==> config.mk <==
export PLATFORM = asap7
export DESIGN_NAME = vbw_add_arb
export DESIGN_NICKNAME = d
export VERILOG_FILES = /design/src/rtl/vbw_pkg.sv /design/src/rtl/rr_arbiter.sv /design/src/rtl/vbw_adder_nci.sv /design/src/rtl/vbw_add_arb.sv
export SDC_FILE = /design/constraint.sdc
export NUM_CORES = 1
export LEC_CHECK = 0
export ABC_CLOCK_PERIOD_IN_PS = 4280
export BUFFER_PORTS_ARGS = -buffer_cell BUFx2_ASAP7_75t_R
export CAP_MARGIN = 20
export CORE_MARGIN = 0.75
export CORE_UTILIZATION = 45
export CORNER = TC
export CTS_BUF_LIST = BUFx4_ASAP7_75t_R BUFx8_ASAP7_75t_R
export DETAILED_ROUTE_END_ITERATION = 10
export PLACE_DENSITY = 0.77
export REMOVE_ABC_BUFFERS = 1
export SYNTH_ARGS = -nofsm -noshare
export SYNTH_HDL_FRONTEND = slang
export SYNTH_SLANG_ARGS = --single-unit
==> constraint.sdc <==
# times in ps, capacitances in fF
create_clock -name clk -period 4280 [get_ports clk]
set_clock_uncertainty 20 [all_clocks]
set_input_delay 856 -clock clk [delete_from_list [all_inputs] [get_ports clk]]
set_output_delay 856 -clock clk [all_outputs]
set_load 0.5 [all_outputs]
==> src/rtl/vbw_pkg.sv <==
// rtl/vbw_pkg.sv - shared constants and FSM encoding for the arbitrated vbw adder
package vbw_pkg;
    localparam int DW = 64;

    localparam logic [1:0] MODE_64 = 2'b00;
    localparam logic [1:0] MODE_32 = 2'b01;
    localparam logic [1:0] MODE_16 = 2'b10;
    localparam logic [1:0] MODE_8  = 2'b11;

    typedef enum logic {
        ST_IDLE = 1'b0,
        ST_LOCK = 1'b1
    } state_t;
endpackage

==> src/rtl/rr_arbiter.sv <==
// rtl/rr_arbiter.sv - round-robin grant with optional lock onto one requester
// Ports: i_req request vector, i_ptr highest-priority index, i_lock/i_lock_id
//        restrict grant to one requester, o_grant one-hot, o_id encoded grant.
module rr_arbiter #(
    parameter int NREQ = 4,
    parameter int IDW  = 2
) (
    input  logic [NREQ-1:0] i_req,
    input  logic [IDW-1:0]  i_ptr,
    input  logic            i_lock,
    input  logic [IDW-1:0]  i_lock_id,
    output logic [NREQ-1:0] o_grant,
    output logic [IDW-1:0]  o_id
);
    int w_idx;

    always_comb begin
        o_grant = '0;
        o_id    = '0;
        w_idx   = 0;
        if (i_lock) begin
            for (int i = 0; i < NREQ; i++) begin
                if (IDW'(i) == i_lock_id && i_req[i]) begin
                    o_grant[i] = 1'b1;
                    o_id       = i_lock_id;
                end
            end
        end else begin
            // Walk from farthest to nearest so the nearest valid request wins.
            for (int k = NREQ - 1; k >= 0; k--) begin
                w_idx = (int'(i_ptr) + k) % NREQ;
                if (i_req[w_idx]) begin
                    o_grant        = '0;
                    o_grant[w_idx] = 1'b1;
                    o_id           = IDW'(w_idx);
                end
            end
        end
    end
endmodule

==> src/rtl/vbw_adder_nci.sv <==
// rtl/vbw_adder_nci.sv - 64-bit lane-partitioned adder, no carry across lane boundaries
// Ports: i_a/i_b operands, i_ci carry into lane 0, i_mode lane split,
//        o_s sum, o_co carry out of the most significant lane.
module vbw_adder_nci
    import vbw_pkg::*;
(
    input  logic [DW-1:0] i_a,
    input  logic [DW-1:0] i_b,
    input  logic          i_ci,
    input  logic [1:0]    i_mode,
    output logic [DW-1:0] o_s,
    output logic          o_co
);
    logic [8:0] w_byte;
    logic       w_c;
    logic       w_brk;

    // Byte-sliced ripple; the carry chain is cut at every lane boundary.
    always_comb begin
        o_s    = '0;
        w_c    = i_ci;
        w_byte = '0;
        w_brk  = 1'b0;
        for (int k = 0; k < 8; k++) begin
            case (i_mode)
                MODE_8:  w_brk = 1'b1;
                MODE_16: w_brk = (k % 2) == 0;
                MODE_32: w_brk = (k % 4) == 0;
                default: w_brk = 1'b0;
            endcase
            if (k != 0 && w_brk) begin
                w_c = 1'b0;
            end
            w_byte = {1'b0, i_a[8*k +: 8]} + {1'b0, i_b[8*k +: 8]} + {8'd0, w_c};
            o_s[8*k +: 8] = w_byte[7:0];
            w_c = w_byte[8];
        end
        o_co = w_c;
    end
endmodule

==> src/rtl/vbw_add_arb.sv <==
// rtl/vbw_add_arb.sv - round-robin shared vbw adder with carry-chained multi-beat adds
// Ports: clk/rst_n; per-requester req_valid/req_ready/req_a/req_b/req_ci/req_mode/req_chain;
//        registered result rsp_valid/rsp_ready/rsp_id/rsp_s/rsp_co.
module vbw_add_arb
    import vbw_pkg::*;
#(
    parameter int NREQ = 4,
    parameter int IDW  = 2
) (
    input  logic               clk,
    input  logic               rst_n,
    input  logic [NREQ-1:0]    req_valid,
    output logic [NREQ-1:0]    req_ready,
    input  logic [NREQ*64-1:0] req_a,
    input  logic [NREQ*64-1:0] req_b,
    input  logic [NREQ-1:0]    req_ci,
    input  logic [NREQ*2-1:0]  req_mode,
    input  logic [NREQ-1:0]    req_chain,
    output logic               rsp_valid,
    input  logic               rsp_ready,
    output logic [IDW-1:0]     rsp_id,
    output logic [DW-1:0]      rsp_s,
    output logic               rsp_co
);
    state_t          r_state, w_state_nxt;
    logic [IDW-1:0]  r_ptr, r_lock_id;
    logic            r_carry;
    logic            r_rsp_valid, r_rsp_co;
    logic [IDW-1:0]  r_rsp_id;
    logic [DW-1:0]   r_rsp_s;

    logic [NREQ-1:0] w_grant;
    logic [IDW-1:0]  w_gid;
    logic            w_can, w_acc, w_lock;
    logic [DW-1:0]   w_a, w_b, w_s;
    logic [1:0]      w_mode;
    logic            w_ci_in, w_chain, w_ci, w_co;
    logic            w_mode64, w_chain_eff;

    assign w_lock = (r_state == ST_LOCK);
    assign w_can  = !r_rsp_valid || rsp_ready;

    rr_arbiter #(.NREQ(NREQ), .IDW(IDW)) u_arb (
        .i_req     (req_valid),
        .i_ptr     (r_ptr),
        .i_lock    (w_lock),
        .i_lock_id (r_lock_id),
        .o_grant   (w_grant),
        .o_id      (w_gid)
    );

    assign req_ready = rst_n ? (w_grant & {NREQ{w_can}}) : '0;
    assign w_acc     = |(req_valid & req_ready);

    always_comb begin
        w_a     = '0;
        w_b     = '0;
        w_mode  = MODE_64;
        w_ci_in = 1'b0;
        w_chain = 1'b0;
        for (int i = 0; i < NREQ; i++) begin
            if (IDW'(i) == w_gid) begin
                w_a     = req_a[64*i +: 64];
                w_b     = req_b[64*i +: 64];
                w_mode  = req_mode[2*i +: 2];
                w_ci_in = req_ci[i];
                w_chain = req_chain[i];
            end
        end
    end

    // Only full-width beats may carry into, or out to, another beat.
    assign w_mode64    = (w_mode == MODE_64);
    assign w_chain_eff = w_chain && w_mode64;

    vbw_adder_nci u_add (
        .i_a    (w_a),
        .i_b    (w_b),
        .i_ci   (w_ci),
        .i_mode (w_mode),
        .o_s    (w_s),
        .o_co   (w_co)
    );

    // FSM: state register
    always_ff @(posedge clk) begin
        if (!rst_n) begin
            r_state   <= ST_IDLE;
            r_ptr     <= '0;
            r_lock_id <= '0;
            r_carry   <= 1'b0;
        end else begin
            r_state <= w_state_nxt;
            if (w_acc) begin
                if (w_chain_eff) begin
                    r_lock_id <= w_gid;
                    r_carry   <= w_co;
                end else begin
                    r_ptr <= (w_gid == IDW'(NREQ - 1)) ? '0 : w_gid + IDW'(1);
                end
            end
        end
    end

    // FSM: next state
    always_comb begin
        w_state_nxt = r_state;
        if (w_acc) begin
            w_state_nxt = w_chain_eff ? ST_LOCK : ST_IDLE;
        end
    end

    // FSM: outputs (carry-in source)
    always_comb begin
        w_ci = 1'b0;
        if (w_mode64) begin
            w_ci = (r_state == ST_LOCK) ? r_carry : w_ci_in;
        end
    end

    always_ff @(posedge clk) begin
        if (!rst_n) begin
            r_rsp_valid <= 1'b0;
            r_rsp_s     <= '0;
            r_rsp_co    <= 1'b0;
            r_rsp_id    <= '0;
        end else if (w_acc) begin
            r_rsp_valid <= 1'b1;
            r_rsp_s     <= w_s;
            r_rsp_co    <= w_co && w_mode64;
            r_rsp_id    <= w_gid;
        end else if (rsp_ready) begin
            r_rsp_valid <= 1'b0;
        end
    end

    assign rsp_valid = r_rsp_valid;
    assign rsp_s     = r_rsp_s;
    assign rsp_co    = r_rsp_co;
    assign rsp_id    = r_rsp_id;
endmodule

## After elaboration in Yosys (flattened, before gate mapping)

Index checks and enable logic that the tools add are counted.

| word-level totals | value |
|---|---|
| register bits after elaboration | 74 |
| input bits | 535 |
| output and inout port bits | 72 |

| operators by class | value |
|---|---|
| multiplexer cells | 74 |
| reduce and logical (&&, ||, !) cells | 24 |
| bitwise operators | 6 |
| add/sub/neg operators | 20 |
| $lt $le $gt $ge | 8 |
| equal/unequal tests | 10 |

Operators by type and width:

| kind | count |
|---|---|
| $mux 64 | 8 |
| $add 8x8->9 | 8 |
| $add 9x1->9 | 8 |
| $mux 1 | 38 |
| $mux 2 | 14 |
| $mux 4 | 6 |
| $lt 3x4->1 const B | 3 |
| $logic_and 1x1->1 | 10 |
| $ge 3x1->1 const B | 3 |
| $and 4x4->4 | 2 |
| $bmux 1 s2 | 4 |
| $demux 1 s2 | 4 |
| $eq 2x2->1 const A | 4 |
| $reduce_or 2->1 | 4 |
| $eq 2x2->1 const B | 3 |
| $logic_not 2->1 | 3 |
| $add 2x1->2 const B | 2 |
| $add 2x2->2 const B | 2 |
| $eq 1x2->1 const A | 2 |
| $reduce_and 2->1 | 2 |
| $reduce_or 4->1 | 1 |
| $and 1x1->1 const A | 3 |
| $lt 2x3->1 const B | 1 |
| $reduce_or 3->1 | 1 |
| other kinds (6) | 6 |

## Depth between registers and ports, before layout

Gate-level depths: netlist of run 1.

| logic depth | value |
|---|---|
| word-level depth | 34 |
| depth in mapped cells | 81 |
| gate-level depth less buffers | 77 |

## By module

From an unflattened synthesis of run 1, not the netlist that was laid out.

| second synthesis, totals | value |
|---|---|
| cells, all modules | 1,565 |
| area total of the unflattened synthesis | 163.442 um^2 |

By module, submodules not included:

| module | cells each | area an instance (um^2) | sequential area each (um^2) | instances |
|---|---|---|---|---|
| vbw_add_arb | 1,216 | 121.947 | 21.578 | 1 |
| vbw_adder_nci | 297 | 36.596 | 0.000 | 1 |
| rr_arbiter | 52 | 4.899 | 0.000 | 1 |

## Least setup slack after synthesis of run 1

Ideal clock, no wire load.

| path | value |
|---|---|
| kind | input to register |
| start point | input req_valid[2] |
| end point | register r_rsp_s[61], in the netlist rsp_s[61] |
| stages | 80 |
| arrival time | 2,894.7 ps |
| setup slack | 1,345.2 ps |
| data required time | 4,239.9 ps |
| cells stage by stage | INVx1 -> OA211x2 -> AO21x1 -> AO221x1 -> BUFx3 -> BUFx3 -> BUFx3 -> BUFx2 -> BUFx2 -> AO21x1 -> OR3x1 -> OA211x2 -> FAx1 -> INVx1 -> FAx1 -> INVx1 -> AO21x1 -> AND4x1 -> [... 44 more ...] -> FAx1 -> INVx1 -> FAx1 -> INVx1 -> MAJx2 -> AO221x1 -> OA211x2 -> OA211x2 -> FAx1 -> INVx1 -> FAx1 -> INVx1 -> FAx1 -> INVx1 -> AO21x1 -> AO21x1 -> XNOR2x2 -> OA211x2 |

| between the ends | value |
|---|---|
| cells in the longest elaborated chain, start to end | 30 |

RTL lines:

| item | line | RTL |
|---|---|---|
| start: declaration | vbw_add_arb.sv:12 | `input logic [NREQ-1:0] req_valid,` |
| parallel branches: the longest is 30 deep, another holds $mux 64 | n/a |  |
| end signal: assignment | vbw_add_arb.sv:129 | `r_rsp_s <= w_s;` |
| end: declaration | vbw_add_arb.sv:30 | `logic [DW-1:0] r_rsp_s;` |

Parallel ways; which one is timed is not known. The select of a mux whose other input is x is not followed.
A chain may end at the register's enable or synchronous reset.

## Final worst setup path of run 1

| path | value |
|---|---|
| start point | input req_valid[1] |
| end point | register r_rsp_s[61], in the netlist rsp_s[61] |

Same word-level chain as after synthesis.

==> impl_metrics.csv, run 1 <==
group,metric,value,unit
setup_path,critPathMaxFanout,66,
synthesis,synth_area,174,µm²
synthesis,ys_types,36,
placement,gp_congestion,0.626,
flow_run,cap_violations,0,
synthesis,synthFlopType,"DFFHQNx1",
setup_path,required,4311,ps
drt,drt_pass1_iterations,4,
sta,post-route-period-util,0.721,
clocking,hold_buffers,0,
floorplanning,ios,607,
setup_path,r2r-start,"r_ptr[1]",
synthesis,ys_ff_latch,74,
finish,final_layout_size_suffix_gt1_frac,0.656,
clocking,h-tree-depth,3,
drt,wire_per_inst,2.41,µm
sta,fmax,0.324,GHz
sta,hold_viol_final,0,
floorplanning,fp.dieW,21.2,µm
sta,finalCriticalPeriod,3086,ps
drt,ant_nets,0,
sta,rsz0062_at_grt,"no",
sta,fin_tns_setup,0,ps
hold_path,hp-class,"reg2reg",
setup_path,critPathLaunchType,"input pin",
setup_path,startpoint,"req_valid[1]",
drt,wl,5.23,mm
global_routing,grt_pass1_vias,16000,
global_routing,grt_overflow,0,
clocking,cts_resized,0,
global_routing,grt_max_degree,91,
setup_path,crit_arrival,3117,ps
clocking,cts_setup_buffers,0,
clocking,cts_buffer_depth,2,
floorplanning,core,381,µm²
finish,syn_to_final_growth,23.7,%
sta,max_slew.worst_pin.slew,262,ps
run_status,status,"finished clean",
drt,routed_via_density,7.53,
placement,dp_hpwl,4.23,mm
clocking,cts_tree,"built",
hold_path,holdCritStartpoint,"rsp_id[1]",
setup_path,endpoint_kind,"register",
synthesis,synth.avg_cell_area,0.114,µm²
global_routing,grt.total_usage,0.137,
floorplanning,floorplan.initialDensity,0.456,
clocking,cts_buffers,9,
synthesis,netlist_instances,1521,
floorplanning,fp-row-count,72,
global_routing,grt_pass1_wl,8.01,mm
clocking,cts-root-buf,"BUFx4",
setup_path,critPathKind,"in2reg",
clocking,clkTransAtPathRegs,25,ps
finish,fill_cells,2121,
synthesis,ys_seq_area_frac,0.124,
placement,numPortBuffers,606,
floorplanning,dieArea,447,µm²
sta,relSlewSlack,0.181,
synthesis,async_flop_share,0,
sta,setup_viol,0,
clocking,clock_latency,65,ps
setup_path,worst_path_max_delay_cell,"BUFx3",
floorplanning,dieHeight,21.2,µm
drt,drt-initial-drc-count,287,
sta,slew_violations,0,
finish,num_antenna_cells,0,
finish,nets,2584,
drt,num_vias,16300,
drt,drc_errors,0,
clocking,clock_sinks,74,
setup_path,cpPeakStageDelay,99,ps
synthesis,ys_warn_count,1,
[registers in the layout, summed over array words and instances (netlist names)]
signal and count:
rsp_s 64, r_state 1, rsp_co 1, rsp_id 2, r_lock_id 2, r_carry 1, r_ptr 2, rsp_valid 1
[cells in the mapped netlist (2+ instances only)]
cell type | count | area, µm²
AOI21x1 | 59 | 6.88
BUFx2 | 111 | 8.09
NOR3x1 | 2 | 0.321
BUFx4f | 3 | 0.350
DFFHQNx1 | 74 | 21.6
OR4x1 | 6 | 0.612
OAI21x1 | 2 | 0.233
XOR2x2 | 9 | 1.44
AO32x1 | 3 | 0.350
AO21x1 | 118 | 10.3
AO221x1 | 10 | 1.46
OA31x2 | 2 | 0.437
AND2x2 | 223 | 19.5
AO31x2 | 2 | 0.467
INVx1 | 120 | 5.25
AO211x2 | 68 | 15.9
NAND2x1 | 96 | 8.40
AO22x1 | 8 | 1.05
MAJx2 | 23 | 3.02
OA21x2 | 211 | 21.5
OR2x2 | 23 | 2.01
XNOR2x2 | 47 | 7.54
BUFx3 | 22 | 1.92
OR5x1 | 2 | 0.233
AND3x1 | 18 | 1.57
NOR2x1 | 16 | 1.40
AOI221x1 | 3 | 0.612
AOI211x1 | 47 | 8.22
OR3x1 | 69 | 6.04
BUFx6f | 2 | 0.292
AND4x1 | 13 | 1.33
OA211x2 | 75 | 8.75
FAx1 | 30 | 6.12
AOI22x1 | 2 | 0.292
[critical path, delay by kind of cell]
family | cells | cell delay, ps
adders and majority gates | 26 | 753
and+or+nand+nor | 6 | 180
buffers and inverters | 19 | 443
xor gates and xnor gates | 1 | 29
AOI/OAI and AO/OA | 25 | 821
[cell type report]
| type | count | area (µm²) | area share |
|---|---|---|---|
| well taps | 144 | 4.20 | 0.0195 |
| inverters | 120 | 5.25 | 0.0244 |
| clock inverters | 7 | 0.539 | 0.00251 |
| multi-input cells | 1189 | 136 | 0.634 |
| clock buffers | 9 | 0.919 | 0.00427 |
| repair buffers | 625 | 46.2 | 0.215 |
| flip-flops and latches | 74 | 21.6 | 0.100 |
[metal layers]
metal	up-vias	global-route usage	wire (µm)
M7	-	0	0
M6	0	0	0
M5	0	0.0569	400
M4	425	0.0469	610
M3	1242	0.268	2390
M2	8413	0.298	1830
M1	6248	-	-
[path summary, 6_finish.rpt]
check | endpoint | slack, ps | cells past startpoint
setup reg to reg | rsp_s[61] | 1929 | 75
hold reg to reg | rsp_id[1] | 33 | 1
setup / recovery | rsp_s[61] | 1194 | 77
hold / removal | rsp_id[1] | 33 | 1
[cell families after synthesis]
family,Yosys count,synth area share
DFF,74,0.124
adders and majority gates,53,0.0526
xor gates and xnor gates,56,0.0517
and+or+nand+nor,470,0.240
buffers and inverters,258,0.0915
AOI/OAI and AO/OA,610,0.440
[placed cells by master (no fill, tap or decap), types with 2 or more instances in the layout]
master    instances
AO32x1            3
OAI21x1           2
AOI221x1          3
FAx1             30
AOI22x1           2
NOR2x1           16
XNOR2x2          47
MAJx2            23
OR5x1             2
OA211x2          75
NOR3x1            2
AO31x2            2
AND3x1           18
OR4x1             6
OA31x2            2
AOI211x1         47
INVx2             3
OA21x2          211
OR3x1            69
BUFx4             9
AO21x1          117
BUFx6f            4
AO22x1            8
INVx1           120
AO221x1           9
XOR2x2            9
INVx4             2
AND2x2          223
OR2x2            23
NAND2x1          96
AO211x2          68
BUFx2           606
AND4x1           13
BUFx3            14
DFFHQNx1         74
AOI21x1          59
[per-stage QoR]
step	hold slack, ps	util	area (µm²)	std cells	worst slack [ps]
final	33.2	0.564	215	2168	1194
after global routing	36.0	0.564	215	2168	1102
after CTS	33.4	0.564	215	2168	1179
after detailed placement	33.8	0.560	214	2152	1110
after global placement	33.0	0.560	213	2151	1134
after floorplan	31.4	-	163	1383	462
Power of run 1 is left out: the tool's default activity adds up to more than one toggle a clock period on the data nets, which glitch-free logic cannot reach.
==> run 2, diff against run 1 <==
Settings changed: ABC_CLOCK_PERIOD_IN_PS 4280 to 2620, PLACE_DENSITY 0.77 to 0.8.
Clock period 4280 ps to 2620 ps, I/O delays scaled along.
==> run 2 against run 1 <==
  * The flow now finishes with violations (slew limit)
  * Setup slack got worse by 1100 ps
  * Non-clock buffer count rose by 9
  * Core utilization increased by 0.31 points
  * Final cell count rose by 0.42%
  * Critical path depth is 1 higher
  * Highest routed layer is now M7
==> impl_metrics.csv, run 2 (synthesized netlist as in run 1, its figures left out) <==
group,metric,value,unit
finish,stdcell_count,2177,
global_routing,grt_overflow,0,
clocking,clkTransAtPathRegs,28,ps
run_status,status,"finished with violations",
placement,dp_hpwl,4.09,mm
finish,layout_commonest_cell,"BUFx2",
drt,drt-initial-drc-count,325,
drt,wl,5.09,mm
clocking,cts_resized,0,
drt,drt_pass1_iterations,4,
global_routing,grt_pass1_wl,7.88,mm
placement,numPortBuffers,606,
sta,setup_ws,78.4,ps
sta,rsz0062_at_grt,"no",
clocking,h-tree-depth,3,
finish,syn_to_final_growth,24.4,%
floorplanning,floorplan.initialDensity,0.456,
sta,max_slew.worst_pin.slew,320,ps
drt,routed_via_density,7.46,
sta,post-route-period-util,0.970,
setup_path,critPathKind,"in2reg",
placement,placed_cells,2157,
flow_run,cap_violations,0,
clocking,cts_buffers,9,
setup_path,critPathLaunchType,"input pin",
finish,post-route-util,0.567,
floorplanning,fp.dieW,21.2,µm
sta,fin_tns_setup,0,ps
drt,num_vias,16200,
sta,slew_violations,2,
floorplanning,dieArea,447,µm²
global_routing,top_usage_layer,"M2",
sta,relSlewSlack,-0.000514,
global_routing,use_m4,0.0519,
clocking,clock_sinks,74,
global_routing,m2_usage,0.283,
sta,fmax,0.393,GHz
global_routing,use_m3,0.260,
floorplanning,fp-row-count,72,
finish,nets,2593,
clocking,cts_setup_buffers,0,
drt,wire_per_inst,2.34,µm
finish,largest_reg_flops,64,
setup_path,worst_path_max_delay_cell,"OA211x2",
placement,gp_congestion,0.627,
global_routing,grt_pass1_vias,15900,
finish,final_layout_size_suffix_gt1_frac,0.657,
setup_path,required,2651,ps
global_routing,grt.total_usage,0.133,
setup_path,cpPeakStageDelay,42,ps
clocking,cts_tree,"built",
clocking,hold_buffers,0,
placement,place_ws,-12.4,ps
setup_path,crit_arrival,2573,ps
drt,ant_nets,0,
finish,layout_common_cells,"606 x BUFx2, 223 x AND2x2, 211 x OA21x2",
setup_path,endpoint_kind,"register",
drt,drc_errors,0,
floorplanning,core,381,µm²
finish,num_antenna_cells,0,
sta,finalCriticalPeriod,2542,ps
sta,hold_viol_final,0,
clocking,clock_latency,65,ps
clocking,cts_buffer_depth,2,
setup_path,critPathMaxFanout,4,
sta,setup_viol,0,
floorplanning,dieHeight,21.2,µm
global_routing,grt_max_degree,121,
floorplanning,ios,607,
run_status,violations,"slew limit",
hold_path,hp-class,"reg2reg",
clocking,cts-root-buf,"BUFx4",
[run 2: changes by cell type in the layout (fill, tap and decap cells not counted)]
| cell | change |
|---|---|
| BUFx6f | +1 |
| BUFx24 | +1 |
| BUFx3 | +7 |
[run 2: final cells by class]
cell class | count | area, µm²
Multi-Input combinational cell | 1189 | 136
Timing Repair Buffer | 634 | 47.4
Clock buffer | 9 | 0.919
Clock inverter | 7 | 0.539
Tap cell | 144 | 4.20
Fill cell | 2040 | 165
Inverter | 120 | 5.25
Sequential cell | 74 | 21.6
[run 2: critical path, delay by kind of cell]
family | cells | cell delay (ps)
compound gates | 25 | 766
xor+xnor | 1 | 29
fa+ha+maj | 26 | 718
buf+inv | 18 | 336
simple gates | 8 | 189
[run 2: worst paths after layout]
check,start,to,slack (ps),cells after the start
worst max-delay path,req_valid[0],rsp_s[61],78,78
worst min-delay path,rsp_id[1],rsp_id[1],33,1
worst max register to register,r_ptr[1],rsp_s[61],475,75
worst min register to register,rsp_id[1],rsp_id[1],33,1
[run 2: stage by stage]
| stage | cell area [µm²] | hold slack (ps) |
|---|---|---|
| 3_3_place_gp | 214 | 33.3 |
| 3_5_place_dp | 214 | 33.8 |
| 5_1_grt | 216 | 35.0 |
| 4_1_cts | 216 | 33.3 |
| 2_1_floorplan | 163 | 31.4 |
| 6_report | 216 | 33.3 |
[run 2: routing by layer]
layer	wire length (µm)	vias to the layer above
M4	632	433
M1	-	6266
M3	2300	1261
M7	4	-
M2	1750	8260
M6	0	4
M5	406	8
Power of run 2 is left out for the same reason.
==> run 3, diff against run 2 <==
Settings changed: REMOVE_ABC_BUFFERS 1 to unset.
==> run 3 against run 2 <==
  * Highest routed layer is now M6
  * Hold slack got worse by 0.58 ps
  * The run still ends with slew limit unresolved
  * Final cell count grew 0.32%
  * Non-clock buffer count grew 7
  * Die area unchanged
  * Sequential cell count unchanged
==> impl_metrics.csv, run 3 (synthesized netlist as in run 1, its figures left out) <==
group,metric,value,unit
clocking,clock_sinks,74,
hold_path,hp-class,"reg2reg",
global_routing,grt.total_usage,0.160,
placement,numPortBuffers,606,
sta,setup_viol,0,
drt,drt-initial-drc-count,442,
setup_path,critPathLaunchType,"input pin",
global_routing,grt_pass1_wl,8.92,mm
clocking,cts-root-buf,"BUFx4",
sta,max_slew.worst_pin.slew,347,ps
finish,post-route-util,0.569,
clocking,hold_buffers,0,
floorplanning,fp-row-count,72,
placement,dp_hpwl,5.27,mm
sta,finalCriticalPeriod,2558,ps
finish,stdcell_count,2184,
clocking,cts_buffer_depth,2,
clocking,h-tree-depth,3,
finish,largest_reg_flops,64,
drt,wl_m4,979,µm
finish,nets,2600,
setup_path,crit_family,"compound AO/OA/AOI/OAI gates",
setup_path,endpoint_kind,"register",
sta,relSlewSlack,-0.0853,
setup_path,worst_path_max_delay_cell,"OA211x2",
sta,post-route-period-util,0.976,
finish,syn_to_final_growth,24.7,%
clocking,cts_buffers,9,
global_routing,grt_max_degree,93,
drt,wl_m3,2.69,mm
drt,ant_nets,0,
setup_path,critPathKind,"in2reg",
drt,drt_pass1_iterations,4,
clocking,clkTransAtPathRegs,26,ps
floorplanning,fp.dieW,21.2,µm
global_routing,grt_overflow,0,
floorplanning,core,381,µm²
floorplanning,ios,607,
run_status,status,"finished with violations",
synthesis,synth_fp_nets,2086,
setup_path,critPathBufInv,19,
setup_path,crit_arrival,2591,ps
drt,wire_per_inst,2.83,µm
clocking,cts_tree,"built",
placement,placed_cells,2160,
finish,num_antenna_cells,0,
setup_path,cpPeakStageDelay,40,ps
floorplanning,dieHeight,21.2,µm
finish,final_layout_size_suffix_gt1_frac,0.658,
placement,gp_congestion,0.635,
sta,hold_viol_final,0,
flow_run,cap_violations,0,
sta,fmax,0.391,GHz
drt,num_vias,16900,
setup_path,required,2654,ps
floorplanning,floorplan.initialDensity,0.456,
run_status,violations,"slew limit",
sta,slew_violations,41,
floorplanning,dieArea,447,µm²
finish,layout_commonest_cell,"BUFx2",
drt,wl,6.19,mm
drt,routed_via_density,7.73,
global_routing,grt_pass1_vias,15700,
setup_path,critPathMaxFanout,6,
drt,wl_m2,2.21,mm
drt,drc_errors,0,
finish,layout_common_cells,"606 x BUFx2, 223 x AND2x2, 211 x OA21x2",
sta,fin_tns_setup,0,ps
clocking,clock_latency,66,ps
## run 3: final timing paths
check	from	end	slack (ps)	cells after the start
setup reg to reg	r_ptr[1]	rsp_s[62]	457	77
hold reg to reg	rsp_id[1]	rsp_id[1]	33	1
hold / removal	rsp_id[1]	rsp_id[1]	33	1
setup / recovery	req_valid[1]	rsp_s[62]	62	79
## run 3: cell type report
class,count,area (µm²)
flip-flops and latches,74,21.6
well taps,144,4.20
clock buffers,12,1.30
repair buffers,641,47.7
multi-input cells,1189,136
fillers,2097,164
clock inverters,4,0.321
inverters,120,5.25
## run 3: metrics by stage
stage	hold WS [ps]	setup slack, ps	area, µm²
final	32.7	62.5	217
after global routing	34.3	-1.45	217
after CTS	33.5	28.0	216
after detailed placement	33.8	-43.1	214
after global placement	33.3	-11.8	214
after floorplan	31.4	17.2	174
## run 3: metal layers
layer,GRT usage,part of all wire,vias up
M2,0.362,0.36,8759
M5,0.0484,0.050,8
M1,-,-,6280
M7,0,0,-
M4,0.0811,0.16,325
M6,0,0.00032,0
M3,0.296,0.43,1502
## run 3: worst register-to-register path, delay by kind of cell (launching register included)
family	cells	stage delay (ps)
buffers and inverters	19	402
xor gates and xnor gates	1	30
adders and majority gates	25	694
and+or+nand+nor	8	182
AOI/OAI and AO/OA	24	736
DFF	1	87
## run 3: what timing repair did
item                                    CTS  global route
resized for setup                         0             0
endpoints found under the setup margin    0             7
setup buffers                             0             8
Power of run 3 is left out for the same reason.
